### src/rtl/pc_ir_unit.sv
// Program counter, instruction register and ALUOut holding register for the
// multicycle MIPS-subset core; also decodes instruction fields and counts fetches.
module pc_ir_unit #(
  parameter logic [31:0] RESET_PC    = 32'h0000_0000,
  parameter int          COUNT_WIDTH = 32
) (
  input  logic                   clk,
  input  logic                   reset,
  input  logic                   PCWrite,
  input  logic                   PCWriteCond,
  input  logic [1:0]             PCSource,
  input  logic                   IRWrite,
  input  logic                   zero,
  input  logic [31:0]            alu_result,
  input  logic [31:0]            mem_rdata,
  output logic [31:0]            pc,
  output logic [31:0]            instr,
  output logic [5:0]             opCode,
  output logic [4:0]             rs,
  output logic [4:0]             rt,
  output logic [4:0]             rd,
  output logic [5:0]             funct,
  output logic [31:0]            imm_sext,
  output logic [31:0]            imm_sext_sl2,
  output logic [31:0]            alu_out,
  output logic                   misalign_err,
  output logic [COUNT_WIDTH-1:0] instr_count
);

  typedef enum logic [1:0] {
    SRC_ALU    = 2'b00,
    SRC_BRANCH = 2'b01,
    SRC_JUMP   = 2'b10,
    SRC_HOLD   = 2'b11
  } pc_src_e;

  logic [31:0]            pc_q, pc_d;
  logic [31:0]            instr_q, instr_d;
  logic [31:0]            alu_out_q;
  logic                   misalign_q, misalign_d;
  logic [COUNT_WIDTH-1:0] count_q, count_d;

  logic [31:0] next_pc;
  logic        pc_en;

  // Jump target uses the registered instr, so a same-cycle IR load cannot
  // redirect the jump being taken.
  always_comb begin
    // NOTE: every always_comb output gets a default first so no latch is inferred.
    next_pc = pc_q;
    unique case (pc_src_e'(PCSource))
      SRC_ALU:    next_pc = alu_result;
      SRC_BRANCH: next_pc = alu_out_q;
      SRC_JUMP:   next_pc = {pc_q[31:28], instr_q[25:0], 2'b00};
      SRC_HOLD:   next_pc = pc_q;
      default:    next_pc = pc_q;
    endcase
  end

  assign pc_en = PCWrite | (PCWriteCond & zero);

  always_comb begin
    pc_d       = pc_q;
    misalign_d = misalign_q;
    instr_d    = instr_q;
    count_d    = count_q;
    if (pc_en) begin
      if (next_pc[1:0] == 2'b00) pc_d = next_pc;
      else                       misalign_d = 1'b1;
    end
    if (IRWrite) begin
      instr_d = mem_rdata;
      count_d = count_q + COUNT_WIDTH'(1);
    end
  end

  always_ff @(posedge clk or negedge reset) begin
    if (!reset) begin
      pc_q       <= RESET_PC;
      instr_q    <= '0;
      alu_out_q  <= '0;
      misalign_q <= 1'b0;
      count_q    <= '0;
    end else begin
      // NOTE: non-blocking assignments so every register samples pre-edge values.
      pc_q       <= pc_d;
      instr_q    <= instr_d;
      alu_out_q  <= alu_result;
      misalign_q <= misalign_d;
      count_q    <= count_d;
    end
  end

  assign pc           = pc_q;
  assign instr        = instr_q;
  assign alu_out      = alu_out_q;
  assign misalign_err = misalign_q;
  assign instr_count  = count_q;

  assign opCode       = instr_q[31:26];
  assign rs           = instr_q[25:21];
  assign rt           = instr_q[20:16];
  assign rd           = instr_q[15:11];
  assign funct        = instr_q[5:0];
  assign imm_sext     = {{16{instr_q[15]}}, instr_q[15:0]};
  assign imm_sext_sl2 = {imm_sext[29:0], 2'b00};

endmodule

### config.mk
export PLATFORM = asap7
export DESIGN_NAME = pc_ir_unit
export DESIGN_NICKNAME = d
export VERILOG_FILES = /design/src/rtl/pc_ir_unit.sv
export SDC_FILE = /design/constraint.sdc
export NUM_CORES = 1
export LEC_CHECK = 0
export ABC_AREA = 1
export BUFFER_PORTS_ARGS = -buffer_cell BUFx4_ASAP7_75t_R
export CAP_MARGIN = 20
export CELL_PAD_IN_SITES_DETAIL_PLACEMENT = 1
export CELL_PAD_IN_SITES_GLOBAL_PLACEMENT = 2
export CORE_UTILIZATION = 35
export CORNER = TC
export DETAILED_ROUTE_END_ITERATION = 8
export GPL_TIMING_DRIVEN = 0
export PLACE_DENSITY = 0.92
export SLEW_MARGIN = 20
export SYNTH_ARGS = -nofsm -noshare
export SYNTH_HDL_FRONTEND = slang
export SYNTH_SLANG_ARGS = --single-unit
### constraint.sdc
# times in ps, capacitances in fF
create_clock -name clk -period 510 [get_ports clk]
set_clock_uncertainty 5 [all_clocks]
set_input_delay 25.5 -clock clk [delete_from_list [all_inputs] [get_ports clk]]
set_output_delay 25.5 -clock clk [all_outputs]
set_load 5 [all_outputs]
**Word level (Yosys, flattened, before mapping)**

Cells that the tools add are included.

- Bits in registers: 129
- Bits of input ports: 72
- Output and inout port bits: 220

- Add/sub/neg operators: 1
- Eq/ne operators: 3
- Mux-type cells: 1
- Bitwise logic cells: 5
- Reductions and logical operators: 6

Operators with widths:

| cell | number |
|---|---|
| $pmux W32 S4 | 1 |
| $add A32 B1 Y32 const B | 1 |
| $eq A2 B2 Y1 const B | 2 |
| $logic_not A2 Y1 | 2 |
| $reduce_and A2 Y1 | 2 |
| $reduce_and A4 Y1 | 1 |
| $not A1 Y1 | 3 |
| $reduce_and A3 Y1 | 1 |
| $eq A2 B1 Y1 const B | 1 |
| $and A1 B1 Y1 | 1 |
| $or A1 B1 Y1 | 1 |

**Logic depth before layout (Yosys ltp)**

Gate-level depths: netlist of run 1.

- Word-level depth: 5
- Mapped depth: 10
- Depth with buffers taken out: 8

**Least setup slack after synthesis of run 1**

No wires, ideal clock.

- Path kind: reg-to-reg
- Start: reg instr_q[15] (netlist: instr[15])
- End: reg pc_q[17] (netlist: pc[17])
- Arrival: 260.2 ps
- Data required time: 482.0 ps
- Path slack: 221.7 ps
- Stages on the path, launching flop included: 6
- Buffers on the path: 0
- Clock period less this slack: 288.3 ps
- Cell sequence: DFFASRHQNx1 > INVx1 > AND3x1 > OR3x1 > NAND3x2 > NAND2x2

- Word-level cells in the longest chain between the ends: 1

Ends and longest elaborated chain:

| item | line | text |
|---|---|---|
| start, declared | 38 | `logic [31:0] instr_q, instr_d;` |
| start signal, assigned | 87 | `instr_q <= instr_d;` |
| $pmux W32 S4 | 51 | `unique case (pc_src_e'(PCSource))` |
| end signal, assigned | 86 | `pc_q <= pc_d;` |
| end, declared | 37 | `logic [31:0] pc_q, pc_d;` |

Every way passes these cells.
A chain may end at the register's enable or synchronous reset.

**Final worst setup path of run 1**

- Start: reg instr_q[15] (netlist: instr[15])
- End: out imm_sext[26]

RTL lines:

| item | line | text |
|---|---|---|
| end, declared | 23 | `output logic [31:0] imm_sext,` |

No word-level cell between the ends.

==> results of run 1 <==
[area by class of cell]
class	count	area (sq um)
fillers	2329	138.4
flip-flops and latches	129	48.90
repair buffers	524	48.00
multi-input cells	417	46.69
plain buffers	125	10.22
inverters	141	6.226
tie cells	131	5.730
well taps	130	3.791
clock buffers	19	3.776
clock inverters	11	0.9914
[sequential cells by signal (all words and copies together), names as in the netlist]
name,cells
alu_out,32
instr,32
instr_count,32
misalign_err,1
pc,32
[routing by layer]
metal  share of wire  routed length, microns  up-vias  GRT usage
M2              0.34                    1182     5154     0.2207
M6                 0                       0        0          0
M1                 -                       -     3598          -
M7                 0                       0        -          0
M3              0.52                    1803      584     0.2354
M4             0.087                     305      223    0.03103
M5             0.059                     207        0    0.03469
[worst min-delay path by stage]
stage                    from           end  slack, ps  cells past startpoint
2_1_floorplan           reset    alu_out[0]       -0.7                      0
3_3_place_gp   alu_result[31]   alu_out[31]         34                      1
3_5_place_dp   alu_result[28]   alu_out[28]         34                      1
4_1_cts                 reset   alu_out[29]          4                      5
5_1_grt                  zero  misalign_err          4                      5
6_report          PCWriteCond  misalign_err          9                      5
[layout by cell type (no fill, tap or decap), drive strengths merged]
cell type | netlist | routed
NAND3 | 38 | 38
AND3 | 63 | 63
NAND2 | 65 | 65
TIELO | 1 | 2
AO22 | 4 | 4
OA21 | 3 | 3
AND4 | 2 | 2
DFFASRHQN | 129 | 129
AOI21 | 1 | 1
XOR2 | 28 | 28
XNOR2 | 1 | 1
OR3 | 27 | 27
TIEHI | 1 | 129
NOR2 | 76 | 76
OAI21 | 34 | 34
INV | 141 | 152
AND2 | 38 | 38
AO21 | 32 | 32
NOR3 | 5 | 5
BUF | 125 | 668
[kinds of logic after synthesis]
kind of cell | after synthesis | share of synthesized area
AOI/OAI and AO/OA | 74 | 0.06879
DFF | 129 | 0.4362
xor gates and xnor gates | 29 | 0.04148
and+or+nand+nor | 314 | 0.3061
other | 2 | 0.0007802
buffers and inverters | 266 | 0.1467
[worst min-delay path: cells and delay by family]
kind,cells,cell delay [ps]
compound gates,2,34
buf+inv,3,50
[power by group]
group | total (W) | internal, W | switching (W)
Combinational | 0.000457 | 0.000204 | 0.000253
Sequential | 0.000305 | 0.000279 | 0.0000258
Clock | 0.000298 | 0.000164 | 0.000134
Total | 0.00106 | 0.000647 | 0.000412
[stage by stage]
| stage | hold slack (ps) | setup slack (ps) | utilization |
|---|---|---|---|
| 2_1_floorplan | -0.6627 | 221.7 | - |
| 3_3_place_gp | 33.67 | 220.0 | 0.4823 |
| 3_5_place_dp | 33.71 | 215.6 | 0.4862 |
| 4_1_cts | 3.816 | 140.4 | 0.5553 |
| 5_1_grt | 4.241 | 122.3 | 0.5574 |
| 6_report | 8.791 | 141.4 | 0.5574 |
[what timing repair did]
item / 4_1_cts / 5_1_grt
endpoints found under the hold margin: 164 / 1
setup buffers: 0 / 0
hold buffers: 231 / 1
resized for setup: 0 / 0
==> impl_summary.md, run 1 <==
Run status
The flow ran to the end, and the final reports show no timing, DRC or antenna violations.

Hold path
The path class of the tightest hold or removal check is in2reg.

Clock network
Clock tree synthesis selected as its root buffer the cell BUFx4_ASAP7_75t_R. The clock tree from TritonCTS is done. The clock-pin slew reported for the worst setup and hold paths after clock tree synthesis is 15 ps. CTS built an H-tree with a depth of 4. The TritonCTS buffer count is 17. The clock tree buffer depth is 2.

The clock latency at the later pin of the worst-skew pair is 85 ps. The clock net in this run drives a total of 129 sinks.

Finish
The filler-free cell count of the finished design is 1,627. The design area is 174.3 sq um. The growth of design area from synthesis to finish is 55.47%. The number of antenna diodes in the final layout is 0.

In the final layout, the share of cells above drive strength 1 is 0.5331. The final-stage net count is 1,558.

Setup path
In this run the worst path has a maximum fanout of 35. The critical path goes through INVx1 > BUFx2 > BUFx4. The startpoint identified for the worst register-to-register timing path is instr[15]. The critical path is of the reg2out type. The required time of the critical path is 480 ps. The critical path crosses 3 cells after its start point. For the worst flop-to-flop path, the logic depth is 5. The kind of cell with the highest combined delay on the critical path is buffers and inverters. The sort of element at the start of the critical path is a flip-flop. In this run the critical register-to-register path is captured at pc[17]. The setup slack of the most critical reg-to-reg path is 216 ps.

The origin of the worst setup path is instr[15]. The data arrival time at the worst-slack endpoint is 338 ps. The cell at the slowest stage of the critical path is INVx1_ASAP7_75t_R.

The largest stage delay on the critical path is 101 ps. The kind of end point of the critical path is an output pin. The total buffers and inverters traversed by the critical path is 3.

Following the worst setup path forward leads to its endpoint at imm_sext[26].

Drt
The count of antenna-violating nets left after detailed routing is 0. Dividing the detail-routed wire length by the instance count gives 2.150 microns. The routed via count divided by cell count is 5.875. The number of remaining DRC errors is 0. The first routing iteration left 149 violations. The total number of vias is 9,559. The detailed-router iteration count before antenna repair is 4. The total routed wirelength is 3498 microns.

Timing
The maximum achievable frequency is 2713 MHz. The share of the cycle needed by the critical path after routing is 0.7227. The pin slew with the least headroom to its limit is 231.7 ps. In the final timing run, aggregate negative setup slack is 0 ps.

The final number of hold-violating endpoints was 0. Counting I/O delays and the setup requirement, the final critical path takes 368.6 ps. The total of endpoints with negative setup slack in the final report is 0. Setup repair after global routing left no endpoint under its margin. The normalized max-slew margin is 0.2759. The number of max-slew violations in the final report is 0.

Die
292 I/O pins were placed. The die span in x is 19.90 microns. The floorplan has 65 rows. The initial standard-cell utilization of the core is 0.3585.

The total core area is 312.7 sq um. The die height is 19.90 microns. The die covers 395.9 sq um.

Yosys
After synthesis, the mean cell area works out to 0.1377 sq um. The cell area that synthesis handed to floorplanning was 112.1 sq um. The portion of the post-synthesis area used by sequential elements is 0.4362. By count the netlist is led by 138 x INVx1_ASAP7_75t_R, 129 x DFFASRHQNx1_ASAP7_75t_R, 113 x BUFx2_ASAP7_75t_R. For this run, the number of Yosys warnings is 1. Counting every instance in the synthesized netlist gives 814. Of the post-synthesis cell area, the dominant cell type holds 0.4362. The leading cell type by number of instances after synthesis is INVx1_ASAP7_75t_R. The number of distinct standard cells referenced by the synthesized netlist is 30. In the post-synthesis netlist, the biggest area contributors are DFFASRHQNx1_ASAP7_75t_R 44%, BUFx2_ASAP7_75t_R 7.3%, NOR2x1_ASAP7_75t_R 5.9%. The async set-reset flop share out of synthesis is 1.000. The number of flip-flops and latches in the synthesized netlist is 129.

The largest area contributor in the synthesized netlist is DFFASRHQNx1_ASAP7_75t_R. The most used flip-flop cell after synthesis is DFFASRHQNx1_ASAP7_75t_R.

Power and ir drop
Summed over all cells, the static leakage comes to 142.4 nW. Across the VDD grid, the largest voltage drop is 2493 uV. The post-layout total power is 0.001059 W. The power per cell area is 6078 nW/um^2.

GRT
The via count of the first global-routing pass is 9,602. The global route total overflow is 0. The first global-routing pass estimated 5298 microns of wire. The maximum number of pins on one net before global-route repair is 56. For this run, the total global-route usage over all layers was measured as 0.1076.

Place
The number of placed instances, taps included is 1,363. The wire-length estimate of the detail-placed layout is 2540 microns. The area of placed instances is 152.1 sq um. The final weighted congestion of routability-driven global placement is 0.5658.

The number of I/O port buffers is 287.

Job
Max-cap violations in this run came to 0.
Note: power is estimated with default switching activity, not from simulation.
==> run 2: changes to the inputs <==
CORE_UTILIZATION = 33   (was 35)
PLACE_DENSITY = 0.88   (was 0.92)
clock period = 350 ps   (was 510 ps; I/O delays follow)
==> run 2 against run 1 <==
  * Combinational power up 45%
  * Register-to-register slack worse by 150 ps
  * Die area rose by 5.4%
  * Total power up 47%
  * Wire length is 2.3% lower
  * Highest routed layer is now M7
==> impl_summary.md, run 2 (synthesis gave the netlist of run 1 again) <==
Die
The initial standard-cell utilization of the core is 0.3376 (was 0.3585). The die height is 20.43 microns (was 19.90 microns). The total core area is 332.1 sq um (was 312.7 sq um). The number of rows in the core area was 67 (was 65). The die area is 417.5 sq um (was 395.9 sq um).

The die span in x is 20.43 microns (was 19.90 microns). The top-level I/O count is 292 (unchanged).

Setup path
The category of the most critical setup path is reg2out (unchanged). The cell at the slowest stage of the critical path was DFFASRHQNx1_ASAP7_75t_R (was INVx1_ASAP7_75t_R). The largest stage delay on the critical path is 67 ps (was 101 ps).

The maximum net fanout on the critical path is 35 (unchanged). The data arrival time at the worst-slack endpoint is 290 ps (was 338 ps). The total buffers and inverters traversed by the critical path is 3 (unchanged).

The kind of end point of the critical path is an output pin (unchanged). The sort of element at the start of the critical path is a flip-flop (unchanged). The required time of the critical path was 328 ps (was 480 ps). Ordered list of cells on the worst path: INVx2 > BUFx2 > BUFx4 (was INVx1 > BUFx2 > BUFx4). The kind of cell with the highest combined delay on the critical path was buffers and inverters (unchanged).

Power and ir drop
The post-layout total power is 0.001559 W (was 0.001059 W). The leakage power total came to 141.8 nW (was 142.4 nW). The highest ir drop seen on vdd is 3239 uV (was 2493 uV). The power per cell area is 8930 nW/um^2 (was 6078 nW/um^2).

GRT
The via count of the first global-routing pass is 9,642 (was 9,602). The global-route wire length before repair came to 5216 microns (was 5298 microns). The maximum number of pins on one net before global-route repair is 54 (was 56). The overall global routing resource usage is 0.1008 (was 0.1076). The global route total overflow is 0 (unchanged).

Timing
The number of max-slew violations in the final report is 0 (unchanged). The share of the cycle needed by the critical path after routing is 0.8916. The normalized max-slew margin came to 0.5623 (was 0.2759). Counting I/O delays and the setup requirement, the final critical path takes 312.1 ps.

For this run, the top clock speed supported by timing is 3205 MHz. The total of endpoints with negative setup slack in the final report was 0 (unchanged). RSZ-0062 raised after global routing: no (unchanged).

The pin slew with the least headroom to its limit came to 140.1 ps (was 231.7 ps). The worst slack on hold paths is 3.799 ps (was 8.791 ps). The summed negative setup slack over all endpoints is 0 ps (unchanged). The final number of hold-violating endpoints is 0 (unchanged).

Finish
The filler cell count is 2,393 (was 2,329). The final-stage net count is 1,560 (was 1,558). The fraction of final layout cells with drive strength greater than 1 is 0.5350 (was 0.5331). The design area is 174.6 sq um (was 174.3 sq um). The growth of design area from synthesis to finish is 55.72% (was 55.47%).

Highest-count cells in the layout ignoring fill and taps: 351 x BUFx2_ASAP7_75t_R, 287 x BUFx4_ASAP7_75t_R, 137 x INVx1_ASAP7_75t_R (was 345 x BUFx2_ASAP7_75t_R, 287 x BUFx4_ASAP7_75t_R, 138 x INVx1_ASAP7_75t_R). The leading cell type in the layout, fill and taps excluded is BUFx2_ASAP7_75t_R (unchanged). The antenna diode count is 0 (unchanged). The fraction of the core area covered by cells at the end of the flow is 0.5257 (was 0.5574).

Place
The number of I/O port buffers was 287 (unchanged). The area of placed instances is 151.9 sq um (was 152.1 sq um). The half-perimeter wire length after placement came to 2526 microns (was 2540 microns).

The final weighted congestion of routability-driven global placement is 0.5548 (was 0.5658).

Clock network
The TritonCTS buffer count came to 17 (unchanged). The clock-pin slew reported for the worst setup and hold paths after clock tree synthesis was 19 ps (was 15 ps). The H-tree depth is 4 (unchanged). The clock latency at the later pin of the worst-skew pair came to 86 ps (was 85 ps). The post-CTS repair timing setup buffer count was 0 (unchanged).

The clock tree from TritonCTS was done (unchanged). The root buffer cell is BUFx4_ASAP7_75t_R (unchanged). The clock tree buffer depth is 2 (unchanged). The sink count of the clock tree is 129 (unchanged).

Drt
The routed via count divided by cell count is 5.783 (was 5.875). The detailed-router iteration count before antenna repair is 3 (was 4). The number of remaining DRC errors came to 0 (unchanged). The starting DRC count in detailed routing is 162 (was 149).

The total number of vias is 9,455 (was 9,559). The count of antenna-violating nets left after detailed routing is 0 (unchanged). The per-cell routed wire length was 2.091 microns (was 2.150 microns). The total routed wirelength is 3419 microns (was 3498 microns).

Job
The number of max-cap violations was 0 (unchanged).

Run status
Run status: finished, final reports clean (unchanged).

Hold path
The type of the worst min-delay path is in2reg (unchanged).
## run 2: final timing paths
kind / startpoint / end / depth (start not counted) / slack, ps
setup reg to reg: instr_count[7] / instr_count[21] / 6 / 70
min in group asynchronous: reset / pc[30] / 5 / 12
max in group asynchronous: reset / instr[3] / 6 / 205
setup / recovery: instr[15] / imm_sext[24] / 3 / 38
hold reg to reg: pc[1] / pc[1] / 1 / 54
hold / removal: alu_result[30] / alu_out[30] / 5 / 4
## run 2: cell type report
type	count	area, sq um	share of cell area
Clock inverter	12	1.604	0.009186
Inverter	141	6.240	0.03574
Tie cell	131	5.730	0.03282
Tap cell	134	3.907	0.02238
Clock buffer	20	3.849	0.02205
Buffer	125	10.22	0.05854
Sequential cell	129	48.90	0.2801
Multi-Input combinational cell	417	46.69	0.2674
Timing Repair Buffer	526	47.46	0.2718
## run 2: per-stage QoR
step	instances	setup slack (ps)
2_1_floorplan	943	61.74
3_3_place_gp	1364	60.80
3_5_place_dp	1366	55.10
4_1_cts	1633	37.15
5_1_grt	1635	21.47
6_report	1635	37.95
## run 2: what timing repair did
item,4_1_cts,5_1_grt
endpoints found under the setup margin,34,0
endpoints found under the hold margin,206,2
hold buffers,235,2
gates resized for setup,1,0
## run 2: power breakdown
part / leakage (nW) / internal, W / switching, W / total (W)
Combinational: 112 / 0.000294 / 0.000366 / 0.000661
Sequential: 22.5 / 0.000407 / 0.0000374 / 0.000444
Clock: 7.17 / 0.000246 / 0.000208 / 0.000454
Total: 142 / 0.000947 / 0.000612 / 0.00156
## run 2: worst reg2reg max path, stage by stage, from the launching register on
cell	delay (ps)
DFFASRHQNx1_ASAP7_75t_R	71
NOR2x1_ASAP7_75t_R	34
NAND2x1_ASAP7_75t_R	37
NOR2x1_ASAP7_75t_R	33
INVx1_ASAP7_75t_R	19
NOR3x1_ASAP7_75t_R	24
XOR2x2_ASAP7_75t_R	38
## run 2: per-layer routing
metal	track usage	up-vias	routed length, microns
M1	-	3605	-
M2	0.2035	5080	1179
M3	0.2257	537	1788
M4	0.02774	229	254
M5	0.03051	2	192
M6	0.0003053	2	1
M7	0.0008170	-	3
==> run 3: changes to the inputs <==
PLACE_DENSITY = not set   (was 0.88)
PLACE_DENSITY_LB_ADDON = 0.1   (was not set)
==> run 3 against run 2 <==
  * Sequential share of layout area is essentially flat
  * Register-to-register slack is essentially flat
  * Count of clock-buffer cells in the layout grew 9
  * Die area is the same
  * Total power grew 0.52%
  * First-iteration DRC count grew 31%
==> impl_summary.md, run 3 (synthesis gave the netlist of run 1 again) <==
Setup path
The data arrival time at the worst-slack endpoint is 297 ps (was 290 ps). The depth of the worst register-to-register path came to 7 (was 6). The maximum net fanout on the critical path is 35 (unchanged).

The category of the most critical setup path is reg2out (unchanged). The setup slack of the most critical reg-to-reg path is 71 ps (was 70 ps). The startpoint of the worst-slack reg-to-reg timing path is instr_count[4] (was instr_count[7]). The kind of end point of the critical path is an output pin (unchanged). The sort of element at the start of the critical path is a flip-flop (unchanged). The required time of the critical path is 328 ps (about the same).

The destination of the worst register-to-register timing path was instr_count[30] (was instr_count[21]).

Clock network
The post-CTS repair timing setup buffer count is 0 (unchanged). The clock tree buffer depth is 2 (unchanged). The H-tree depth is 4 (unchanged). The sink count of the clock tree is 129 (unchanged). The TritonCTS buffer count is 17 (unchanged). The clock-pin slew reported for the worst setup and hold paths after clock tree synthesis is 15 ps (was 19 ps). The clock tree from TritonCTS is done (unchanged). The root buffer cell is BUFx4_ASAP7_75t_R (unchanged).

The clock latency at the later pin of the worst-skew pair was 84 ps (was 86 ps).

Drt
The per-cell routed wire length is 2.022 microns (was 2.091 microns). The total routed wirelength was 3310 microns (was 3419 microns). The detailed-router iteration count before antenna repair came to 3 (unchanged). The routed via count divided by cell count is 5.668 (was 5.783). The detailed-routed wire length on M4 is 199 microns (was 254 microns). The M3 layer wire length in the routed design is 1723 microns (was 1788 microns).

The total number of vias was 9,279 (was 9,455). The starting DRC count in detailed routing was 213 (was 162). The length of routed wiring on M2 is 1178 microns (was 1179 microns). The count of antenna-violating nets left after detailed routing is 0 (unchanged). The highest metal layer with signal wires is M5 (was M7). The number of remaining DRC errors is 0 (unchanged).

Place
The final weighted congestion of routability-driven global placement was 0.5680 (was 0.5548). The number of I/O port buffers was 287 (unchanged). The half-perimeter wire length after placement came to 2545 microns (was 2526 microns). The number of placed instances, taps included is 1,366 (unchanged). The area of placed instances is 151.9 sq um (unchanged).

Power and ir drop
The highest ir drop seen on vdd is 3171 uV (was 3239 uV). The clock network fraction of design power is 0.296 (was 0.291). The leakage power total is 142.3 nW (was 141.8 nW). The switching power of the nets is 0.0005736 W (was 0.0006122 W). The power per cell area came to 8977 nW/um^2 (was 8930 nW/um^2).

The combinational fraction of design power is 0.420 (was 0.424). The total internal power is 0.0009934 W (was 0.0009467 W). The fraction of power spent switching nets is 0.3660 (was 0.3927). The sequential group share of total power was 0.283 (was 0.285).

Timing
RSZ-0062 raised after global routing: no (unchanged). The share of the cycle needed by the critical path after routing came to 0.9134 (was 0.8916). The final number of hold-violating endpoints is 0 (unchanged). The summed negative setup slack over all endpoints is 0 ps (unchanged). The maximum achievable frequency is 3128 MHz (was 3205 MHz). The final critical-path required period is 319.7 ps (was 312.1 ps). The number of max-slew violations in the final report is 0 (unchanged). The normalized max-slew margin is 0.5027 (was 0.5623).

The total of endpoints with negative setup slack in the final report was 0 (unchanged). The pin slew with the least headroom to its limit is 159.1 ps (was 140.1 ps).

Finish
The antenna diode count is 0 (unchanged). The final-stage net count is 1,563 (was 1,560). The filler-free cell count of the finished design is 1,637 (was 1,635). Highest-count cells in the layout ignoring fill and taps: 358 x BUFx2_ASAP7_75t_R, 287 x BUFx4_ASAP7_75t_R, 137 x INVx1_ASAP7_75t_R (was 351 x BUFx2_ASAP7_75t_R, 287 x BUFx4_ASAP7_75t_R, 137 x INVx1_ASAP7_75t_R).

The filler cell count came to 2,439 (was 2,393). The leading cell type in the layout, fill and taps excluded is BUFx2_ASAP7_75t_R (unchanged). The design area was 174.6 sq um (about the same).

The fraction of final layout cells with drive strength greater than 1 was 0.5356 (was 0.5350). The growth of design area from synthesis to finish is 55.71% (was 55.72%).

Hold path
The hold path startpoint was alu_result[7] (was alu_result[30]). The worst hold endpoint is alu_out[7] (was alu_out[30]). The type of the worst min-delay path is in2reg (unchanged). The worst hold path depth came to 5 (unchanged).

GRT
The global route total overflow was 0 (unchanged). The global-route wire length before repair came to 5108 microns (was 5216 microns). The maximum number of pins on one net before global-route repair was 54 (unchanged). The overall global routing resource usage is 0.09898 (was 0.1008). The via count of the first global-routing pass came to 9,398 (was 9,642).

Die
The top-level I/O count is 292 (unchanged). The die area is 417.5 sq um (unchanged). The number of rows in the core area is 67 (unchanged).

The total core area was 332.1 sq um (unchanged). The die height came to 20.43 microns (unchanged). The die span in x was 20.43 microns (unchanged).

The initial standard-cell utilization of the core is 0.3376 (unchanged).

Job
The number of max-cap violations came to 0 (unchanged).

Run status
Run status: finished, final reports clean (unchanged).
run 3: cell types whose count changed in the layout (fill, tap and decap cells not counted), moves of 2 or more:
cell                      before  now
INVx5_ASAP7_75t_R              6    0
BUFx2_ASAP7_75t_R            351  358
BUFx10_ASAP7_75t_R            18   20
BUFx8_ASAP7_75t_R              0    3
CKINVDCx5p33_ASAP7_75t_R       2    0
run 3: metal layers:
layer / up-vias / GRT usage
M3: 455 / 0.2175
M6: 0 / 0
M5: 0 / 0.03651
M4: 235 / 0.02623
M7: - / 0
M1: 3610 / -
M2: 4979 / 0.2004
run 3: power groups by stage:
stage	registers (W)	clock network (W)	logic, W
finish	0.000444	0.000465	0.000659
global placement	0.000452	0	0.000607
CTS	0.000444	0.000474	0.000663
floorplan	0.000447	0	0.000408
detailed placement	0.000451	0	0.000613
global route	0.000447	0.000486	0.000687
run 3: cell type report:
class,count,area [sq um],area share
Tie cell,131,5.730,0.03282
Multi-Input combinational cell,417,46.69,0.2674
Inverter,141,6.240,0.03574
Buffer,125,10.22,0.05854
Tap cell,134,3.907,0.02238
Clock inverter,2,0.1458,0.0008351
Timing Repair Buffer,529,47.68,0.2731
Sequential cell,129,48.90,0.2801
Clock buffer,29,5.074,0.02906
run 3: timing repair:
| action | in CTS | in global routing |
|---|---|---|
| endpoints found under the hold margin | 208 | 0 |
| hold buffers | 240 | 0 |
| endpoints found under the setup margin | 34 | 0 |
| resized for setup | 1 | 0 |
run 3: critical path, cell delays in order (launching register included):
cell	delay, ps
DFFASRHQNx1_ASAP7_75t_R	67
INVx2_ASAP7_75t_R	47
BUFx2_ASAP7_75t_R	41
BUFx4_ASAP7_75t_R	29
run 3: metrics by stage:
step / total power, W / hold slack [ps] / util / setup slack [ps]
after detailed placement: 0.001064 / 24.03 / 0.4572 / 51.26
after floorplan: 0.0008553 / -8.663 / - / 61.74
final: 0.001567 / 5.699 / 0.5256 / 30.31
after global routing: 0.001620 / 0.1225 / 0.5256 / 15.16
after global placement: 0.001059 / 25.72 / 0.4545 / 54.64
after CTS: 0.001581 / 0.06797 / 0.5256 / 32.92
run 3: worst max path at each step:
| stage | start | end | slack (ps) |
|---|---|---|---|
| final | instr[15] | imm_sext_sl2[20] | 30 |
| after global routing | instr[15] | imm_sext[17] | 15 |
| after CTS | instr[15] | imm_sext_sl2[18] | 33 |
| after detailed placement | instr[15] | pc[17] | 51 |
| after global placement | instr[15] | pc[17] | 55 |
| after floorplan | instr[15] | pc[17] | 62 |
